`config.mk`:
```
export PLATFORM = ihp-sg13g2
export DESIGN_NAME = io_uart
export DESIGN_NICKNAME = d
export VERILOG_FILES = /design/src/rtl/io_uart.sv
export SDC_FILE = /design/constraint.sdc
export NUM_CORES = 1
export LEC_CHECK = 0
export BUFFER_PORTS_ARGS = -buffer_cell sg13g2_buf_4
export CAP_MARGIN = 20
export CORE_MARGIN = 24
export CORE_UTILIZATION = 50
export CTS_CLUSTER_DIAMETER = 50
export DETAILED_ROUTE_END_ITERATION = 16
export GPL_ROUTABILITY_DRIVEN = 0
export HOLD_SLACK_MARGIN = 0.15
export PLACE_DENSITY = 0.72
export SYNTH_ARGS = -nofsm -noshare
export SYNTH_HDL_FRONTEND = slang
export SYNTH_SLANG_ARGS = --single-unit
```
`constraint.sdc`:
```
create_clock -name clk -period 5.3 [get_ports clk]
set_clock_uncertainty 0.1 [all_clocks]
set_input_delay 1.06 -clock clk [delete_from_list [all_inputs] [get_ports clk]]
set_output_delay 1.06 -clock clk [all_outputs]
set_load 0.02 [all_outputs]
```
`src/rtl/io_uart.sv`:
```
`timescale 1ns/1ps
// io_uart: 8-bit UART with an RX FIFO and a single-byte TX path.
//
// Ports:
//   clk, rst     single clock, synchronous active-high reset
//   uart_rxd     asynchronous serial input (idle high)
//   uart_txd     registered serial output (idle high)
//   io_in_*      valid/ready stream out of the RX FIFO
//   io_out_*     valid/ready stream into the transmitter
//   io_err       sticky {any, parity, frame, overrun, lost}; cleared by a pop
module io_uart #(
   parameter int CLKS_PER_BIT = 868,
   parameter int FIFO_DEPTH   = 16,
   parameter int PARITY_EN    = 0
) (
   input  logic       clk,
   input  logic       rst,
   input  logic       uart_rxd,
   output logic       uart_txd,
   output logic [7:0] io_in_data,
   output logic       io_in_vld,
   input  logic       io_in_rdy,
   input  logic [7:0] io_out_data,
   input  logic       io_out_vld,
   output logic       io_out_rdy,
   output logic [4:0] io_err
);

   localparam int          AW       = (FIFO_DEPTH > 1) ? $clog2(FIFO_DEPTH) : 1;
   localparam logic [15:0] BIT_CNT  = 16'(CLKS_PER_BIT);
   localparam logic [15:0] HALF_CNT = 16'(CLKS_PER_BIT / 2);
   localparam logic [AW:0] DEPTH    = (AW + 1)'(FIFO_DEPTH);

   typedef enum logic [2:0] {
      RX_IDLE, RX_START, RX_DATA, RX_PARITY, RX_STOP, RX_WAIT_HIGH
   } rx_state_t;

   typedef enum logic [2:0] {
      TX_IDLE, TX_START, TX_DATA, TX_PARITY, TX_STOP
   } tx_state_t;

   logic        sync1_q, sync1_d, sync2_q, sync2_d;
   logic        rxd_s;

   rx_state_t   rx_state_q, rx_state_d;
   logic [15:0] rx_cnt_q, rx_cnt_d;
   logic [2:0]  rx_bit_q, rx_bit_d;
   logic [7:0]  rx_shift_q, rx_shift_d;
   logic        rx_bad_q, rx_bad_d;
   logic        rx_tick, push_req;
   logic        set_lost, set_frame, set_parity, set_overrun;

   logic [7:0]  mem_q [FIFO_DEPTH];
   logic [7:0]  mem_d [FIFO_DEPTH];
   logic [AW-1:0] wr_ptr_q, wr_ptr_d, rd_ptr_q, rd_ptr_d;
   logic [AW:0] count_q, count_d;
   logic        pop, push_ok;
   logic [3:0]  err_q, err_d;

   tx_state_t   tx_state_q, tx_state_d;
   logic [15:0] tx_cnt_q, tx_cnt_d;
   logic [2:0]  tx_bit_q, tx_bit_d;
   logic [7:0]  tx_shift_q, tx_shift_d;
   logic        tx_par_q, tx_par_d;
   logic        txd_q, txd_d;
   logic        tx_tick;

   // Two-flop synchronizer; idles high so a reset never looks like a start bit.
   always_comb begin
      sync1_d = uart_rxd;
      sync2_d = sync1_q;
   end

   assign rxd_s = sync2_q;

   // Bit timers count down from the load value and fire when they reach 1, so a
   // load of N gives exactly N cycles. The start bit uses half a bit so that
   // later samples land near the middle of each bit.
   assign rx_tick = (rx_cnt_q == 16'd1);
   assign tx_tick = (tx_cnt_q == 16'd1);

   // Receiver: hunt for a start bit, confirm it mid-bit, shift in LSB first,
   // optionally check even parity, then judge the stop bit.
   always_comb begin
      rx_state_d = rx_state_q;
      rx_cnt_d   = rx_cnt_q;
      rx_bit_d   = rx_bit_q;
      rx_shift_d = rx_shift_q;
      rx_bad_d   = rx_bad_q;
      push_req   = 1'b0;
      set_lost   = 1'b0;
      set_frame  = 1'b0;
      set_parity = 1'b0;
      case (rx_state_q)
         RX_IDLE: begin
            if (!rxd_s) begin
               rx_state_d = RX_START;
               rx_cnt_d   = HALF_CNT;
               rx_bad_d   = 1'b0;
            end
         end
         RX_START: begin
            if (rx_tick) begin
               if (!rxd_s) begin
                  rx_state_d = RX_DATA;
                  rx_cnt_d   = BIT_CNT;
                  rx_bit_d   = 3'd0;
               end else begin
                  set_lost   = 1'b1;
                  rx_state_d = RX_IDLE;
               end
            end else begin
               rx_cnt_d = rx_cnt_q - 16'd1;
            end
         end
         RX_DATA: begin
            if (rx_tick) begin
               rx_shift_d = {rxd_s, rx_shift_q[7:1]};
               rx_cnt_d   = BIT_CNT;
               if (rx_bit_q == 3'd7) begin
                  rx_state_d = (PARITY_EN != 0) ? RX_PARITY : RX_STOP;
               end else begin
                  rx_bit_d = rx_bit_q + 3'd1;
               end
            end else begin
               rx_cnt_d = rx_cnt_q - 16'd1;
            end
         end
         RX_PARITY: begin
            if (rx_tick) begin
               if ((^rx_shift_q) != rxd_s) begin
                  set_parity = 1'b1;
                  rx_bad_d   = 1'b1;
               end
               rx_cnt_d   = BIT_CNT;
               rx_state_d = RX_STOP;
            end else begin
               rx_cnt_d = rx_cnt_q - 16'd1;
            end
         end
         RX_STOP: begin
            if (rx_tick) begin
               if (rxd_s) begin
                  push_req   = !rx_bad_q;
                  rx_state_d = RX_IDLE;
               end else begin
                  set_frame  = 1'b1;
                  rx_state_d = RX_WAIT_HIGH;
               end
            end else begin
               rx_cnt_d = rx_cnt_q - 16'd1;
            end
         end
         RX_WAIT_HIGH: begin
            if (rxd_s) begin
               rx_state_d = RX_IDLE;
            end
         end
         default: rx_state_d = RX_IDLE;
      endcase
   end

   // RX FIFO: a full FIFO still accepts a push when the head leaves in the
   // same cycle. Error flags clear on a pop, but a new error raised in that
   // cycle survives the clear.
   always_comb begin
      pop         = (count_q != '0) && io_in_rdy;
      push_ok     = push_req && ((count_q < DEPTH) || pop);
      set_overrun = push_req && !push_ok;
      mem_d       = mem_q;
      if (push_ok) begin
         mem_d[wr_ptr_q] = rx_shift_q;
      end
      wr_ptr_d = wr_ptr_q + AW'(push_ok);
      rd_ptr_d = rd_ptr_q + AW'(pop);
      count_d  = count_q + (AW + 1)'(push_ok) - (AW + 1)'(pop);
      err_d    = pop ? 4'd0 : err_q;
      err_d    = err_d | {set_parity, set_frame, set_overrun, set_lost};
   end

   assign io_in_data = mem_q[rd_ptr_q];
   assign io_in_vld  = (count_q != '0);
   assign io_err     = {|err_q, err_q};

   // Transmitter: the line level for the next bit is decided here and
   // registered, so uart_txd comes straight from a flop.
   always_comb begin
      tx_state_d = tx_state_q;
      tx_cnt_d   = tx_cnt_q;
      tx_bit_d   = tx_bit_q;
      tx_shift_d = tx_shift_q;
      tx_par_d   = tx_par_q;
      txd_d      = txd_q;
      case (tx_state_q)
         TX_IDLE: begin
            txd_d = 1'b1;
            if (io_out_vld) begin
               tx_shift_d = io_out_data;
               tx_par_d   = ^io_out_data;
               tx_cnt_d   = BIT_CNT;
               txd_d      = 1'b0;
               tx_state_d = TX_START;
            end
         end
         TX_START: begin
            if (tx_tick) begin
               tx_state_d = TX_DATA;
               tx_cnt_d   = BIT_CNT;
               tx_bit_d   = 3'd0;
               txd_d      = tx_shift_q[0];
            end else begin
               tx_cnt_d = tx_cnt_q - 16'd1;
            end
         end
         TX_DATA: begin
            if (tx_tick) begin
               tx_cnt_d = BIT_CNT;
               if (tx_bit_q == 3'd7) begin
                  if (PARITY_EN != 0) begin
                     tx_state_d = TX_PARITY;
                     txd_d      = tx_par_q;
                  end else begin
                     tx_state_d = TX_STOP;
                     txd_d      = 1'b1;
                  end
               end else begin
                  tx_bit_d   = tx_bit_q + 3'd1;
                  tx_shift_d = {1'b0, tx_shift_q[7:1]};
                  txd_d      = tx_shift_q[1];
               end
            end else begin
               tx_cnt_d = tx_cnt_q - 16'd1;
            end
         end
         TX_PARITY: begin
            if (tx_tick) begin
               tx_state_d = TX_STOP;
               tx_cnt_d   = BIT_CNT;
               txd_d      = 1'b1;
            end else begin
               tx_cnt_d = tx_cnt_q - 16'd1;
            end
         end
         TX_STOP: begin
            if (tx_tick) begin
               tx_state_d = TX_IDLE;
            end else begin
               tx_cnt_d = tx_cnt_q - 16'd1;
            end
         end
         default: tx_state_d = TX_IDLE;
      endcase
   end

   assign uart_txd   = txd_q;
   assign io_out_rdy = (tx_state_q == TX_IDLE);

   // State registers; reset abandons any frame in flight on either side.
   always_ff @(posedge clk) begin
      if (rst) begin
         sync1_q    <= 1'b1;
         sync2_q    <= 1'b1;
         rx_state_q <= RX_IDLE;
         rx_cnt_q   <= 16'd0;
         rx_bit_q   <= 3'd0;
         rx_shift_q <= 8'd0;
         rx_bad_q   <= 1'b0;
         wr_ptr_q   <= '0;
         rd_ptr_q   <= '0;
         count_q    <= '0;
         err_q      <= 4'd0;
         tx_state_q <= TX_IDLE;
         tx_cnt_q   <= 16'd0;
         tx_bit_q   <= 3'd0;
         tx_shift_q <= 8'd0;
         tx_par_q   <= 1'b0;
         txd_q      <= 1'b1;
      end else begin
         sync1_q    <= sync1_d;
         sync2_q    <= sync2_d;
         rx_state_q <= rx_state_d;
         rx_cnt_q   <= rx_cnt_d;
         rx_bit_q   <= rx_bit_d;
         rx_shift_q <= rx_shift_d;
         rx_bad_q   <= rx_bad_d;
         wr_ptr_q   <= wr_ptr_d;
         rd_ptr_q   <= rd_ptr_d;
         count_q    <= count_d;
         err_q      <= err_d;
         tx_state_q <= tx_state_d;
         tx_cnt_q   <= tx_cnt_d;
         tx_bit_q   <= tx_bit_d;
         tx_shift_q <= tx_shift_d;
         tx_par_q   <= tx_par_d;
         txd_q      <= txd_d;
      end
   end

   // FIFO storage needs no reset; entries are only read after being written.
   always_ff @(posedge clk) begin
      mem_q <= mem_d;
   end

endmodule

```
`ihp-sg13g2_excerpts/config.mk`:
```
# Some lines of ihp-sg13g2/config.mk
# A value set with ?= is a default, which the design's own settings replace.
export DONT_USE_CELLS += \
sg13g2_lgcp_1 \
sg13g2_sighold \
sg13g2_slgcp_1 \
sg13g2_dfrbp_2
export IO_PLACER_V ?= Metal2
export IO_PLACER_H ?= Metal3
export CORE_MARGIN ?= 17.5
export PLACE_DENSITY ?= 0.65
export MIN_ROUTING_LAYER    ?= Metal2
export MAX_ROUTING_LAYER    ?= Metal5
```
`ihp-sg13g2_excerpts/tech.lef`:
```
# Some lines of ihp-sg13g2/lef/sg13g2_tech.lef
LAYER Metal2
  TYPE ROUTING ;
  DIRECTION VERTICAL ;
  PITCH 0.48 ;
  WIDTH 0.20 ;
END Metal2
LAYER Metal3
  TYPE ROUTING ;
  DIRECTION HORIZONTAL ;
  PITCH 0.42 ;
  WIDTH 0.20 ;
END Metal3
LAYER Metal4
  TYPE ROUTING ;
  DIRECTION VERTICAL ;
  PITCH 0.48 ;
  WIDTH 0.20 ;
END Metal4
LAYER Metal5
  TYPE ROUTING ;
  DIRECTION HORIZONTAL ;
  PITCH 0.42 ;
  WIDTH 0.20 ;
END Metal5
# Some lines of ihp-sg13g2/lef/sg13g2_stdcell.lef
SITE CoreSite
  CLASS CORE ;
  SIZE 0.48 BY 3.78 ;
END CoreSite
```
`ihp-sg13g2_excerpts/setRC.tcl`:
```
# Some lines of ihp-sg13g2/setRC.tcl
# kohm/um and pF/um, for estimates until the routed wires are extracted.
set_layer_rc -layer Metal2 -resistance 2.53519E-03 -capacitance 1.69121E-04
set_layer_rc -layer Metal3 -resistance 1.54329E-03 -capacitance 1.82832E-04
set_layer_rc -layer Metal4 -resistance 6.31424E-04 -capacitance 1.66454E-04
set_layer_rc -layer Metal5 -resistance 6.84051E-04 -capacitance 8.57431E-05
set_wire_rc -signal -resistance 2.07259E-03 -capacitance 1.73072E-04
set_wire_rc -clock -resistance 2.48603E-03 -capacitance 1.44812E-04
```
`ihp-sg13g2_excerpts/cells.lib`:
```
/* Excerpt of the cell library that the flow read, with its values unchanged. It holds, for a
   selection of cell families, the type with the most instances after synthesis (run 1). It also
   covers part of the worst setup path after layout (run 1). Delay tables are given for some arcs of
   that path. The other tables are samples, cut to their first index points. Other cells, attributes
   and tables are omitted. */
/* ihp-sg13g2/lib/sg13g2_stdcell_typ_1p20V_25C.lib */
library (sg13g2_stdcell_typ_1p20V_25C) {
  delay_model : table_lookup;
  capacitive_load_unit (1,pf);
  leakage_power_unit : "1pW";
  time_unit : "1ns";
  voltage_unit : "1V";
  nom_temperature : 25;
  nom_voltage : 1.2;
  operating_conditions (sg13g2_stdcell_typ_1p20V_25C) {
    process : 1;
    temperature : 25;
    voltage : 1.2;
  }
  power_lut_template (POWER_7x7ds1) {
    variable_1 : input_transition_time;
    variable_2 : total_output_net_capacitance;
  }
  lu_table_template (TIMING_DELAY_7x7ds1) {
    variable_1 : input_net_transition;
    variable_2 : total_output_net_capacitance;
  }
  power_lut_template (passive_POWER_7x1ds1) {
    variable_1 : input_transition_time;
  }
  cell (sg13g2_buf_1) {
    area : 7.2576;
    pin (X) {
      direction : "output";
      function : "A";
      max_capacitance : 0.3;
      timing () {
        related_pin : "A";
        timing_sense : positive_unate;
        timing_type : combinational;
        cell_rise (TIMING_DELAY_7x7ds1) {
          index_1 ("0.0186, 0.0966, 0.174, 0.3294, 0.6408, 1.263, 2.5074");
          index_2 ("0.001, 0.0234, 0.039, 0.0648, 0.108, 0.18, 0.3");
          values ( \
            "0.0497009, 0.115315, 0.158891, 0.230819, 0.350969, 0.551218, 0.884669", \
            "0.0829743, 0.149228, 0.192875, 0.26469, 0.385024, 0.585176, 0.91895", \
            "0.103788, 0.170779, 0.214343, 0.286279, 0.406452, 0.606907, 0.940268", \
            "0.132908, 0.202704, 0.246186, 0.317797, 0.437829, 0.63809, 0.971759", \
            "0.172056, 0.249008, 0.292117, 0.363637, 0.483223, 0.683356, 1.01661", \
            "0.224761, 0.315172, 0.358203, 0.429152, 0.5489, 0.747993, 1.08054", \
            "0.295565, 0.406667, 0.45348, 0.525325, 0.64542, 0.845755, 1.1786" \
          );
        }
      }
    }
    pin (A) {
      direction : "input";
      capacitance : 0.00226339;
    }
  }
  cell (sg13g2_dfrbpq_1) {
    area : 48.9888;
    cell_leakage_power : 510.516;
    pin (Q) {
      direction : "output";
      function : "IQ";
      max_capacitance : 0.3;
      timing () {
        related_pin : "CLK";
        timing_sense : non_unate;
        timing_type : rising_edge;
        cell_rise (TIMING_DELAY_7x7ds1) {
          index_1 ("0.0186, 0.0966, 0.174, 0.3294, 0.6408, 1.263, 2.5074");
          index_2 ("0.001, 0.0234, 0.039, 0.0648, 0.108, 0.18, 0.3");
          values ( \
            "0.156312, 0.221556, 0.264872, 0.336742, 0.456284, 0.655461, 0.98727", \
            "0.193883, 0.259702, 0.303134, 0.374646, 0.494267, 0.693571, 1.02603", \
            "0.219552, 0.28525, 0.328671, 0.400172, 0.519756, 0.718981, 1.05283", \
            "0.258003, 0.323679, 0.367198, 0.438686, 0.558207, 0.75734, 1.0894", \
            "0.313349, 0.378983, 0.422406, 0.494019, 0.613563, 0.812697, 1.14462", \
            "0.389671, 0.455303, 0.498808, 0.570266, 0.689911, 0.889149, 1.22102", \
            "0.492522, 0.55849, 0.601935, 0.673454, 0.793027, 0.992345, 1.32417" \
          );
        }
      }
    }
    pin (CLK) {
      direction : "input";
      capacitance : 0.00276968;
      internal_power () {
        rise_power (passive_POWER_7x1ds1) {
          index_1 ("0.0186, 0.0966, 0.174");
          values ( \
            "0.0110468, 0.0106605, 0.0106869" \
          );
        }
      }
    }
    pin (D) {
      direction : "input";
      capacitance : 0.00141962;
    }
    pin (RESET_B) {
      direction : "input";
      capacitance : 0.00508666;
    }
    ff (IQ,IQN) {
      clear : "RESET_B'";
      clocked_on : "CLK";
      next_state : "D";
    }
  }
  cell (sg13g2_mux2_1) {
    area : 18.144;
    cell_leakage_power : 246.339;
    pin (X) {
      direction : "output";
      function : "(!S*A0)+(S*A1)";
      max_capacitance : 0.3;
      internal_power () {
        related_pin : "S";
        rise_power (POWER_7x7ds1) {
          index_1 ("0.0186, 0.0966, 0.174");
          index_2 ("0.001, 0.0234");
          values ( \
            "0.00907677, 0.00945737", \
            "0.00898543, 0.00934673", \
            "0.00895423, 0.00924473" \
          );
        }
      }
    }
    pin (A0) {
      direction : "input";
      capacitance : 0.00278055;
    }
    pin (A1) {
      direction : "input";
      capacitance : 0.00288461;
    }
    pin (S) {
      direction : "input";
      capacitance : 0.00505031;
    }
  }
  cell (sg13g2_mux4_1) {
    area : 38.1024;
    pin (X) {
      direction : "output";
      function : "(A0*(!S0*!S1))+(A1*(S0*!S1))+(A2*(!S0*S1))+(A3*(S0*S1))";
      max_capacitance : 0.3;
      timing () {
        related_pin : "A2";
        timing_sense : positive_unate;
        timing_type : combinational;
        cell_fall (TIMING_DELAY_7x7ds1) {
          index_1 ("0.0186, 0.0966, 0.174, 0.3294, 0.6408, 1.263, 2.5074");
          index_2 ("0.001, 0.0234, 0.039, 0.0648, 0.108, 0.18, 0.3");
          values ( \
            "0.169884, 0.250933, 0.290518, 0.351305, 0.448405, 0.608069, 0.873406", \
            "0.201829, 0.282889, 0.322916, 0.383259, 0.48058, 0.640507, 0.905618", \
            "0.227137, 0.308401, 0.348543, 0.40936, 0.506572, 0.666273, 0.931593", \
            "0.26871, 0.352597, 0.393311, 0.454309, 0.551826, 0.71173, 0.977068", \
            "0.330393, 0.419352, 0.461079, 0.523465, 0.621845, 0.782009, 1.04729", \
            "0.414134, 0.513587, 0.557748, 0.622727, 0.72157, 0.882173, 1.14754", \
            "0.521825, 0.639629, 0.688975, 0.756961, 0.860346, 1.02188, 1.28795" \
          );
        }
      }
    }
    pin (A0) {
      direction : "input";
      capacitance : 0.0027824;
    }
    pin (A1) {
      direction : "input";
      capacitance : 0.00275974;
    }
    pin (A2) {
      direction : "input";
      capacitance : 0.00278105;
    }
    pin (A3) {
      direction : "input";
      capacitance : 0.00284281;
    }
    pin (S0) {
      direction : "input";
      capacitance : 0.00824878;
    }
    pin (S1) {
      direction : "input";
      capacitance : 0.00501805;
    }
  }
  cell (sg13g2_nand2_1) {
    area : 7.2576;
    cell_leakage_power : 81.2456;
    pin (Y) {
      direction : "output";
      function : "!(A*B)";
      max_capacitance : 0.3;
    }
    pin (A) {
      direction : "input";
      capacitance : 0.00288593;
    }
    pin (B) {
      direction : "input";
      capacitance : 0.00297812;
    }
  }
}
```
Yosys cells after proc, flatten, opt, wreduce, memory -nomap -nowiden

Index checks and enable logic that the tools add are counted.

Add/subtract/negate cells: 8
$lt $le $gt $ge: 4
Eq/ne operators: 34
Mux-type cells: 68
Bitwise gates (word level): 3
Reduce and logical (&&, ||, !) cells: 31

Operator list:

| kind                                                | number |
|---|---|
| bitwise mux 128 bit                                 | 1 |
| two-way mux 16 bit                                  | 8 |
| one-hot mux 16 bit (4 select lines)                 | 1 |
| two-way mux 3 bit                                   | 20 |
| two-way mux 8 bit                                   | 6 |
| one-hot mux 16 bit (3 select lines)                 | 1 |
| inequality test 2 bit (second input constant)       | 19 |
| binary-select mux 8 bit (select 4 bit)              | 1 |
| demux 8 bit (select 4 bit)                          | 1 |
| == test 16 x 1 -> 1 bit (second input constant)     | 2 |
| subtractor 16 x 1 -> 16 bit (second input constant) | 2 |
| two-way mux 1 bit                                   | 20 |
| AND reduction 4 bit                                 | 5 |
| one-hot mux 3 bit (6 select lines)                  | 1 |
| one-hot mux 8 bit (2 select lines)                  | 1 |
| == test 3 bit (second input constant)               | 5 |
| one-hot mux 3 bit (5 select lines)                  | 1 |
| == test 3 x 2 -> 1 bit (second input constant)      | 4 |
| one-hot mux 3 bit (2 select lines)                  | 2 |
| >= comparator 5 bit (second input constant)         | 2 |
| inverter 4 -> 5 bit                                 | 2 |
| adder 4 x 1 -> 4 bit                                | 2 |
| nonzero test 2 bit                                  | 4 |
| nonzero test 4 bit                                  | 2 |
| 28 further kinds                                    | 35 |

Register bits after elaboration: 209
Bits of input ports: 13
Output and inout port bits: 16
Logic and storage cells: 180

Logic depth before layout (Yosys ltp)

Gate-level depths: netlist (run 1).

Depth in word-level cells: 8
Depth in mapped cells: 10
Mapped depth without buffers: 7

Least setup slack after synthesis (run 1)

OpenSTA, ideal clock, no wires.

Path kind: register -> output
Start: register rd_ptr_q[0]
End: output io_in_data[0]
Arrival: 1309 ps
Required time: 4140 ps
Path slack: 2831 ps
Cell stages (with the launch flop): 5
Cell sequence: dfrbpq_1 buf_1 buf_1 mux4_1 mux4_1

Longest elaborated chain between the ends: 4

Ends and longest elaborated chain:

| item                                                 | RTL line | source |
|---|---|---|
| start, declared                                      | 55       | `logic [AW-1:0] wr_ptr_q, wr_ptr_d, rd_ptr_q, rd_ptr_d;` |
| start signal, assigned                               | 287      | `rd_ptr_q <= rd_ptr_d;` |
| inverter 4 -> 5 bit (not written as such)            | 181      | `assign io_in_data = mem_q[rd_ptr_q];` |
| binary-select mux 8 bit (select 4 bit)               | 181      |  |
| two-way mux 8 bit (not written as such) (2 in a row) | 181      |  |
| end, declared                                        | 20       | `output logic [7:0] io_in_data,` |

No other way between the ends. The select of a mux whose other input is x is not followed.

Worst setup path after layout (run 1)

Start: register rd_ptr_q[2]
End: output io_in_data[3]

The elaborated chain is that of the path after synthesis.

Cells and area after synthesis (run 1), for the excerpt's cell types

Instances and area:

| cell type                     | number | total area (um^2) |
|---|---|---|
| dfrbpq_1                      | 209    | 10238.7 |
| mux2_1                        | 147    | 2667.2 |
| nand2_1                       | 69     | 500.8 |
| buf_1                         | 66     | 479.0 |
| mux4_1                        | 40     | 1524.1 |
| types not in the excerpt (29) | 369    | 3701.1 |
| total                         | 900    | 19110.8 |

Worst setup path after layout (run 1), arc by arc

Loads are pin plus wire capacitance. Wire resistance can move a delay away from a plain table lookup.

Path kind: register -> output
Launch clock arrival: 0.2866 ns

Arcs:

| cell type | pins   | edges      | input wire delay (ns) | slew at the input (ns) | fanout | load (pF) | arc delay (ns) |
|---|---|---|---|---|---|---|---|
| dfrbpq_1  | CLK->Q | rise->rise | 0.0000                | 0.0240                 | 6      | 0.0430    | 0.2784 |
| buf_1     | A->X   | rise->rise | 0.0001                | 0.1789                 | 7      | 0.0476    | 0.2390 |
| buf_1     | A->X   | rise->rise | 0.0007                | 0.1991                 | 7      | 0.0569    | 0.2684 |
| buf_1     | A->X   | rise->rise | 0.0015                | 0.2362                 | 5      | 0.0534    | 0.2670 |
| mux4_1    | S0->X  | rise->fall | 0.0007                | 0.2225                 | 1      | 0.0061    | 0.2897 |
| mux4_1    | A2->X  | fall->fall | 0.0001                | 0.0493                 | 1      | 0.0065    | 0.2024 |
| buf_4     | A->X   | fall->fall | 0.0001                | 0.0534                 | 1      | 0.0231    | 0.0944 |

Arrival: 1.9293 ns
Required time: 4.1400 ns
Path slack: 2.2107 ns

==> results.cfg, run 1 <==
[global_routing]
antenna_found_initial = 0
grt_first_pass_wirelength_mm = 47.3
grt-ovfl-total = 0
groute.usage.overall = 0.0672
maximum_number_of_pins_on_one_net_before_global_route_repair = 9
grt_pass1_vias = 7251

[sta]
worst_slew_margin_rel = 0.711
max_fanout_violation_count = 0
fin_tns_setup_ns = 0
min_period_ns = 3.09
rsz_0062_raised_after_global_routing = no
drv_slew = 0
fmaxAchievable_mhz = 324
timing.final.setup_violations = 0
count_of_endpoints_failing_hold_in_the_final_timing_report = 0
timing.final.crit_share = 0.583
worst_slew_pin_slew_ns = 0.724

[critical_path]
worst_setup_path_end_kind = primary output
critical-path-top-delay-family = buffers and inverters
crit_path_cell_trace = buf_1 > buf_1 > buf_1 > mux4_1 > mux4_1 > buf_4
cp_num_buf_inv = 4
worst_path_largest_cell_delay_ns = 0.29
largest_fanout_on_the_critical_path = 7
critPathMostFrequentCell = buf_1
worstSetupPathType = register to primary output
arrival_time_of_the_worst_setup_path_ns = 1.93
critical_path_required_time_ns = 4.14
startpoint_type = register
crit_slowest_cell = mux4_1

[die]
floorplan.die_area_sq_mm = 0.0593
top_level_ports = 29
tap_cells = 0
die_width_microns = 244
die_height_microns = 244
std_cell_rows = 51
initial_core_util = 0.507
coreArea_sq_mm = 0.0377

[pwr]
cellPowerDensity_mw_per_mm2 = 195
worst_ir_drop_vdd_mv = 2.68
fin_total_pwr_mw = 4.40
leakagePower_nw = 1090

[logic_synthesis]
synth-seq-cells = 209
mappedNetlistArea_sq_mm = 0.0191
yosysTopAreaCell = dfrbpq_1
synth_cell_types = 34
yosysWarnings = 1
synth_largest_type_area_fraction = 0.536
post_synth_inst_count = 900
seq_area_frac_synth = 0.536
synth.avg_cell_area_sq_um = 21.2
post_synth_main_area_contributors = dfrbpq_1, mux2_1, mux4_1
synthFlopType = dfrbpq_1

[cells_and_area]
drive_above_1_share = 0.0808
mostFrequentLayoutCells = dfrbpq_1, tiehi, mux2_1, nand2_1, nor2_1
syn2layout_area_growth_pct = 18.1
antennaDiodeCount = 0
nets = 1160

[clocking]
numCtsBuffers = 41
worstSkewPairLatency_ns = 0.29
cts_num_sinks = 209
post_cts_hold_buffer_count = 0
ctsRootBufferMaster = buf_8
h-tree-depth = 3
tritoncts_clock_tree = built
post_cts.repair.setup_buffers = 0
cts.clk_slew.worst_paths_ns = 0.02
post_cts_resize_count = 0
cts_buffer_depth = 3

[run]
drv_cap = 0

[route]
wl_mm = 29.8
firstDrtPassIters = 4
routed-wl-metal4_microns = 460
metal2Wirelength_mm = 16.4
routedWlPerCell_microns = 25.6
drc_errors = 0
drtIter0Drc = 321
final_antenna_net_count = 0
detailed_route_vias_per_instance = 5.98
dr_wl_metal3_mm = 12.9
via_count_of_the_routed_design = 6961

[placement]
io_buffers = 28
place.detailed.hpwl_mm = 21.6

[worst_hold_path]
holdCritPathClass = register to register

[status]
status = finished, final reports clean
==> cell families (layout without fill, tap and decap cells) <==
logic type / Yosys count / after routing / share of synthesized area
XOR/XNOR: 28 / 28 / 0.0213
flip-flops: 209 / 209 / 0.536
AND/OR/NAND/NOR: 271 / 271 / 0.128
other: 1 / 209 / 0.000380
multiplexers: 187 / 187 / 0.219
AO/OA/AOI/OAI: 108 / 108 / 0.0549
buffers and inverters: 96 / 152 / 0.0408
==> flip-flops by register name (all words and copies together), names as in the netlist <==
signal and count:
tx_cnt_q 16, uart_txd 1, tx_bit_q 3, tx_state_q 3, rxd_s 1, count_q 5, rd_ptr_q 4, rx_bad_q 1
wr_ptr_q 4, tx_shift_q 8, err_q 4, rx_state_q 3, sync1_q 1, rx_shift_q 8, rx_cnt_q 16, rx_bit_q 3
mem_q 128
==> layer usage <==
metal,vias up,track usage,part of all wire
Metal5,-,0,0
Metal4,0,0,0.015
Metal1,3691,-,-
Metal3,89,0.105,0.43
Metal2,3181,0.170,0.55
==> where the power goes <==
group,internal [mW],switching (mW)
Clock,1.07,0.509
Sequential,2.24,0.0483
Combinational,0.282,0.254
Total,3.59,0.812
==> per-stage QoR <==
step	util	instances	cell area, sq um	worst slack, ns	hold slack [ns]
5_1_grt	0.599	1164	22600	2.08	0.199
3_5_place_dp	0.549	1104	20700	2.50	0.172
2_1_floorplan	-	1108	20600	2.83	0.166
6_report	0.599	1164	22600	2.21	0.180
3_3_place_gp	0.549	1104	20700	2.54	0.169
4_1_cts	0.599	1164	22600	2.18	0.181
==> cells in the mapped netlist (5+ instances only) <==
master	instances
dfrbpq_1	209
mux2_1	147
nand2_1	69
buf_1	66
nor2_1	56
a21oi_1	51
mux4_1	40
o21ai_1	36
nand3_1	27
nor2b_1	21
and2_1	17
xnor2_1	17
buf_4	12
nand2b_1	12
nor3_1	12
or2_1	11
xor2_1	11
inv_1	10
a21o_1	9
nand4_1	9
nor4_1	9
a22oi_1	8
buf_2	8
nor4_2	7
or3_1	7
nand3b_1	5
==> worst register-to-register path, stage by stage (launching register included) <==
cell and delay, ns:
dfrbpq_1 0.21, nor4_2 0.32, nand3_1 0.21, nor4_2 0.29
and2_1 0.18, nand3_1 0.60, mux2_1 0.27
==> final timing paths <==
path,startpoint,endpoint,slack [ns],depth (start not counted)
worst max-delay path,rd_ptr_q[2],io_in_data[3],2.21,6
worst min-delay path,sync1_q,rxd_s,0.18,1
worst max register to register,rx_cnt_q[4],mem_q[8],2.99,6
worst min register to register,sync1_q,rxd_s,0.18,1
==> cell type report <==
cell class	count	area [sq um]
Timing Repair Buffer	82	798
Clock buffer	44	1760
Inverter	10	54.4
Multi-Input combinational cell	594	8080
Fill cell	1825	15100
Sequential cell	209	10200
Tie cell	209	1520
Clock inverter	16	116
Power figures use the tool's default switching activity.
==> run 2, diff against run 1 <==
PLACE_DENSITY = 0.74   (was 0.72)
clock period = 2.76 ns   (was 5.3 ns; I/O delays follow)
==> run 2 against run 1 <==
  * Combinational power is 90% higher
  * Worst hold slack gained 0.0044 ns
  * Flip-flop and latch count unchanged
  * Via count shrank 0.36%
  * Critical path type unchanged
  * First-iteration DRC count is 3.7% lower
  * Count of clock-buffer cells in the layout rose by 12
  * Highest routed layer is now Metal5
  * Die area unchanged
==> results.cfg, run 2 (synthesized netlist as in run 1, its figures left out) <==
[status]
status = finished, final reports clean

[critical_path]
worst_setup_path_end_kind = primary output
arrival_time_of_the_worst_setup_path_ns = 1.70
worstSetupPathType = register to primary output
worst_path_largest_cell_delay_ns = 0.33
largest_fanout_on_the_critical_path = 8
startpoint_type = register
cp_num_buf_inv = 3
critical-path-top-delay-family = buffers and inverters
crit_slowest_cell = dfrbpq_1
critical_path_required_time_ns = 2.11
crit_path_cell_trace = buf_1 > buf_1 > mux4_1 > mux4_1 > buf_4

[pwr]
power.net_switching_mw = 1.66
cellPowerDensity_mw_per_mm2 = 394
leakagePower_nw = 1060
combPwrFrac = 0.112
clock_share_of_power = 0.404
netSwitchingFraction = 0.182
worst_ir_drop_vdd_mv = 10.6
seq_power_share = 0.484
cell_internal_pwr_mw = 7.44

[sta]
worst_slew_pin_slew_ns = 0.519
worst_slew_margin_rel = 0.793
fmaxAchievable_mhz = 426
timing.final.setup_violations = 0
min_period_ns = 2.35
drv_slew = 0
fin_tns_setup_ns = 0
max_fanout_violation_count = 0
timing.final.crit_share = 0.850
count_of_endpoints_failing_hold_in_the_final_timing_report = 0
rsz_0062_raised_after_global_routing = no

[global_routing]
grt_first_pass_wirelength_mm = 49.1
maximum_number_of_pins_on_one_net_before_global_route_repair = 9
groute.usage.overall = 0.0697
grt-ovfl-total = 0
grt_pass1_vias = 7360
antenna_found_initial = 0

[die]
die_height_microns = 244
initial_core_util = 0.507
coreArea_sq_mm = 0.0377
die_width_microns = 244
std_cell_rows = 51
tap_cells = 0
top_level_ports = 29
floorplan.die_area_sq_mm = 0.0593

[clocking]
numCtsBuffers = 43
tritoncts_clock_tree = built
cts_num_sinks = 209
post_cts_resize_count = 0
post_cts_hold_buffer_count = 0
post_cts.repair.setup_buffers = 0
h-tree-depth = 3
cts.clk_slew.worst_paths_ns = 0.02
ctsRootBufferMaster = buf_8
cts_buffer_depth = 3
worstSkewPairLatency_ns = 0.30

[route]
via_count_of_the_routed_design = 6936
firstDrtPassIters = 4
metal2Wirelength_mm = 16.9
final_antenna_net_count = 0
wl_mm = 30.4
drtIter0Drc = 309
dr_wl_metal3_mm = 12.9
drc_errors = 0
detailed_route_vias_per_instance = 5.88
routed-wl-metal4_microns = 502
routedWlPerCell_microns = 25.8

[cells_and_area]
syn2layout_area_growth_pct = 20.8
drive_above_1_share = 0.0890
antennaDiodeCount = 0
ff_latch_area_sq_mm = 0.0102
mostFrequentLayoutCells = dfrbpq_1, tiehi, mux2_1, nand2_1, buf_1
regMostFlops = mem_q
fin_area_sq_mm = 0.0231
nets = 1168
fill_cells = 1829
largest_register_ffs = 128
multi_input_comb_area_sq_mm = 0.00808
regs_by_ff_count = mem_q x128, rx_cnt_q x16, tx_cnt_q x16

[placement]
place.detailed.hpwl_mm = 22.1
dpl_cell_area_sq_mm = 0.0207
io_buffers = 28

[worst_hold_path]
holdCritPathClass = register to register

[run]
drv_cap = 0
==> run 2: worst register-to-register path, stage by stage (launching register included) <==
cell and delay, ns:
dfrbpq_1 0.18, nor3_1 0.25, nand4_1 0.36, nor4_2 0.41, nand2_1 0.46, mux2_1 0.22
==> run 2: worst paths after layout <==
| path | from | endpoint | slack [ns] | cells past startpoint |
|---|---|---|---|---|
| worst max-delay path | rd_ptr_q[0] | io_in_data[6] | 0.41 | 5 |
| worst max register to register | rx_cnt_q[13] | mem_q[70] | 0.67 | 5 |
| worst min-delay path | sync1_q | rxd_s | 0.18 | 1 |
| worst min register to register | sync1_q | rxd_s | 0.18 | 1 |
==> run 2: per-stage QoR <==
| step | total power, mW | hold slack, ns | setup WS (ns) | util | std cells |
|---|---|---|---|---|---|
| 3_5_place_dp | 5.44 | 0.176 | 0.705 | 0.551 | 1110 |
| 6_report | 9.10 | 0.184 | 0.413 | 0.613 | 1180 |
| 5_1_grt | 9.37 | 0.206 | 0.283 | 0.613 | 1180 |
| 4_1_cts | 9.13 | 0.185 | 0.390 | 0.613 | 1180 |
| 2_1_floorplan | 5.26 | 0.166 | 0.799 | - | 1108 |
| 3_3_place_gp | 5.42 | 0.170 | 0.732 | 0.551 | 1110 |
==> run 2: routing by layer <==
layer / part of all wire / vias to the layer above / track usage
Metal1: - / 3724 / -
Metal2: 0.56 / 3114 / 0.179
Metal3: 0.43 / 95 / 0.107
Metal4: 0.017 / 3 / 0
Metal5: 0.00092 / - / 0
==> run 2: power groups by stage <==
| stage | Clock [mW] | Sequential [mW] | Combinational (mW) |
|---|---|---|---|
| after floorplan | 0 | 4.38 | 0.879 |
| after global placement | 0 | 4.42 | 0.996 |
| after detailed placement | 0 | 4.43 | 1.01 |
| after CTS | 3.71 | 4.40 | 1.02 |
| after global routing | 3.84 | 4.41 | 1.12 |
| final | 3.68 | 4.40 | 1.02 |
==> run 2: cell type report <==
class | count | area share
multi-input combinational | 594 | 0.350
inverter | 10 | 0.00236
sequential | 209 | 0.444
tie | 209 | 0.0657
clock inverter | 14 | 0.00456
timing repair buffer | 88 | 0.0366
clock buffer | 56 | 0.0969
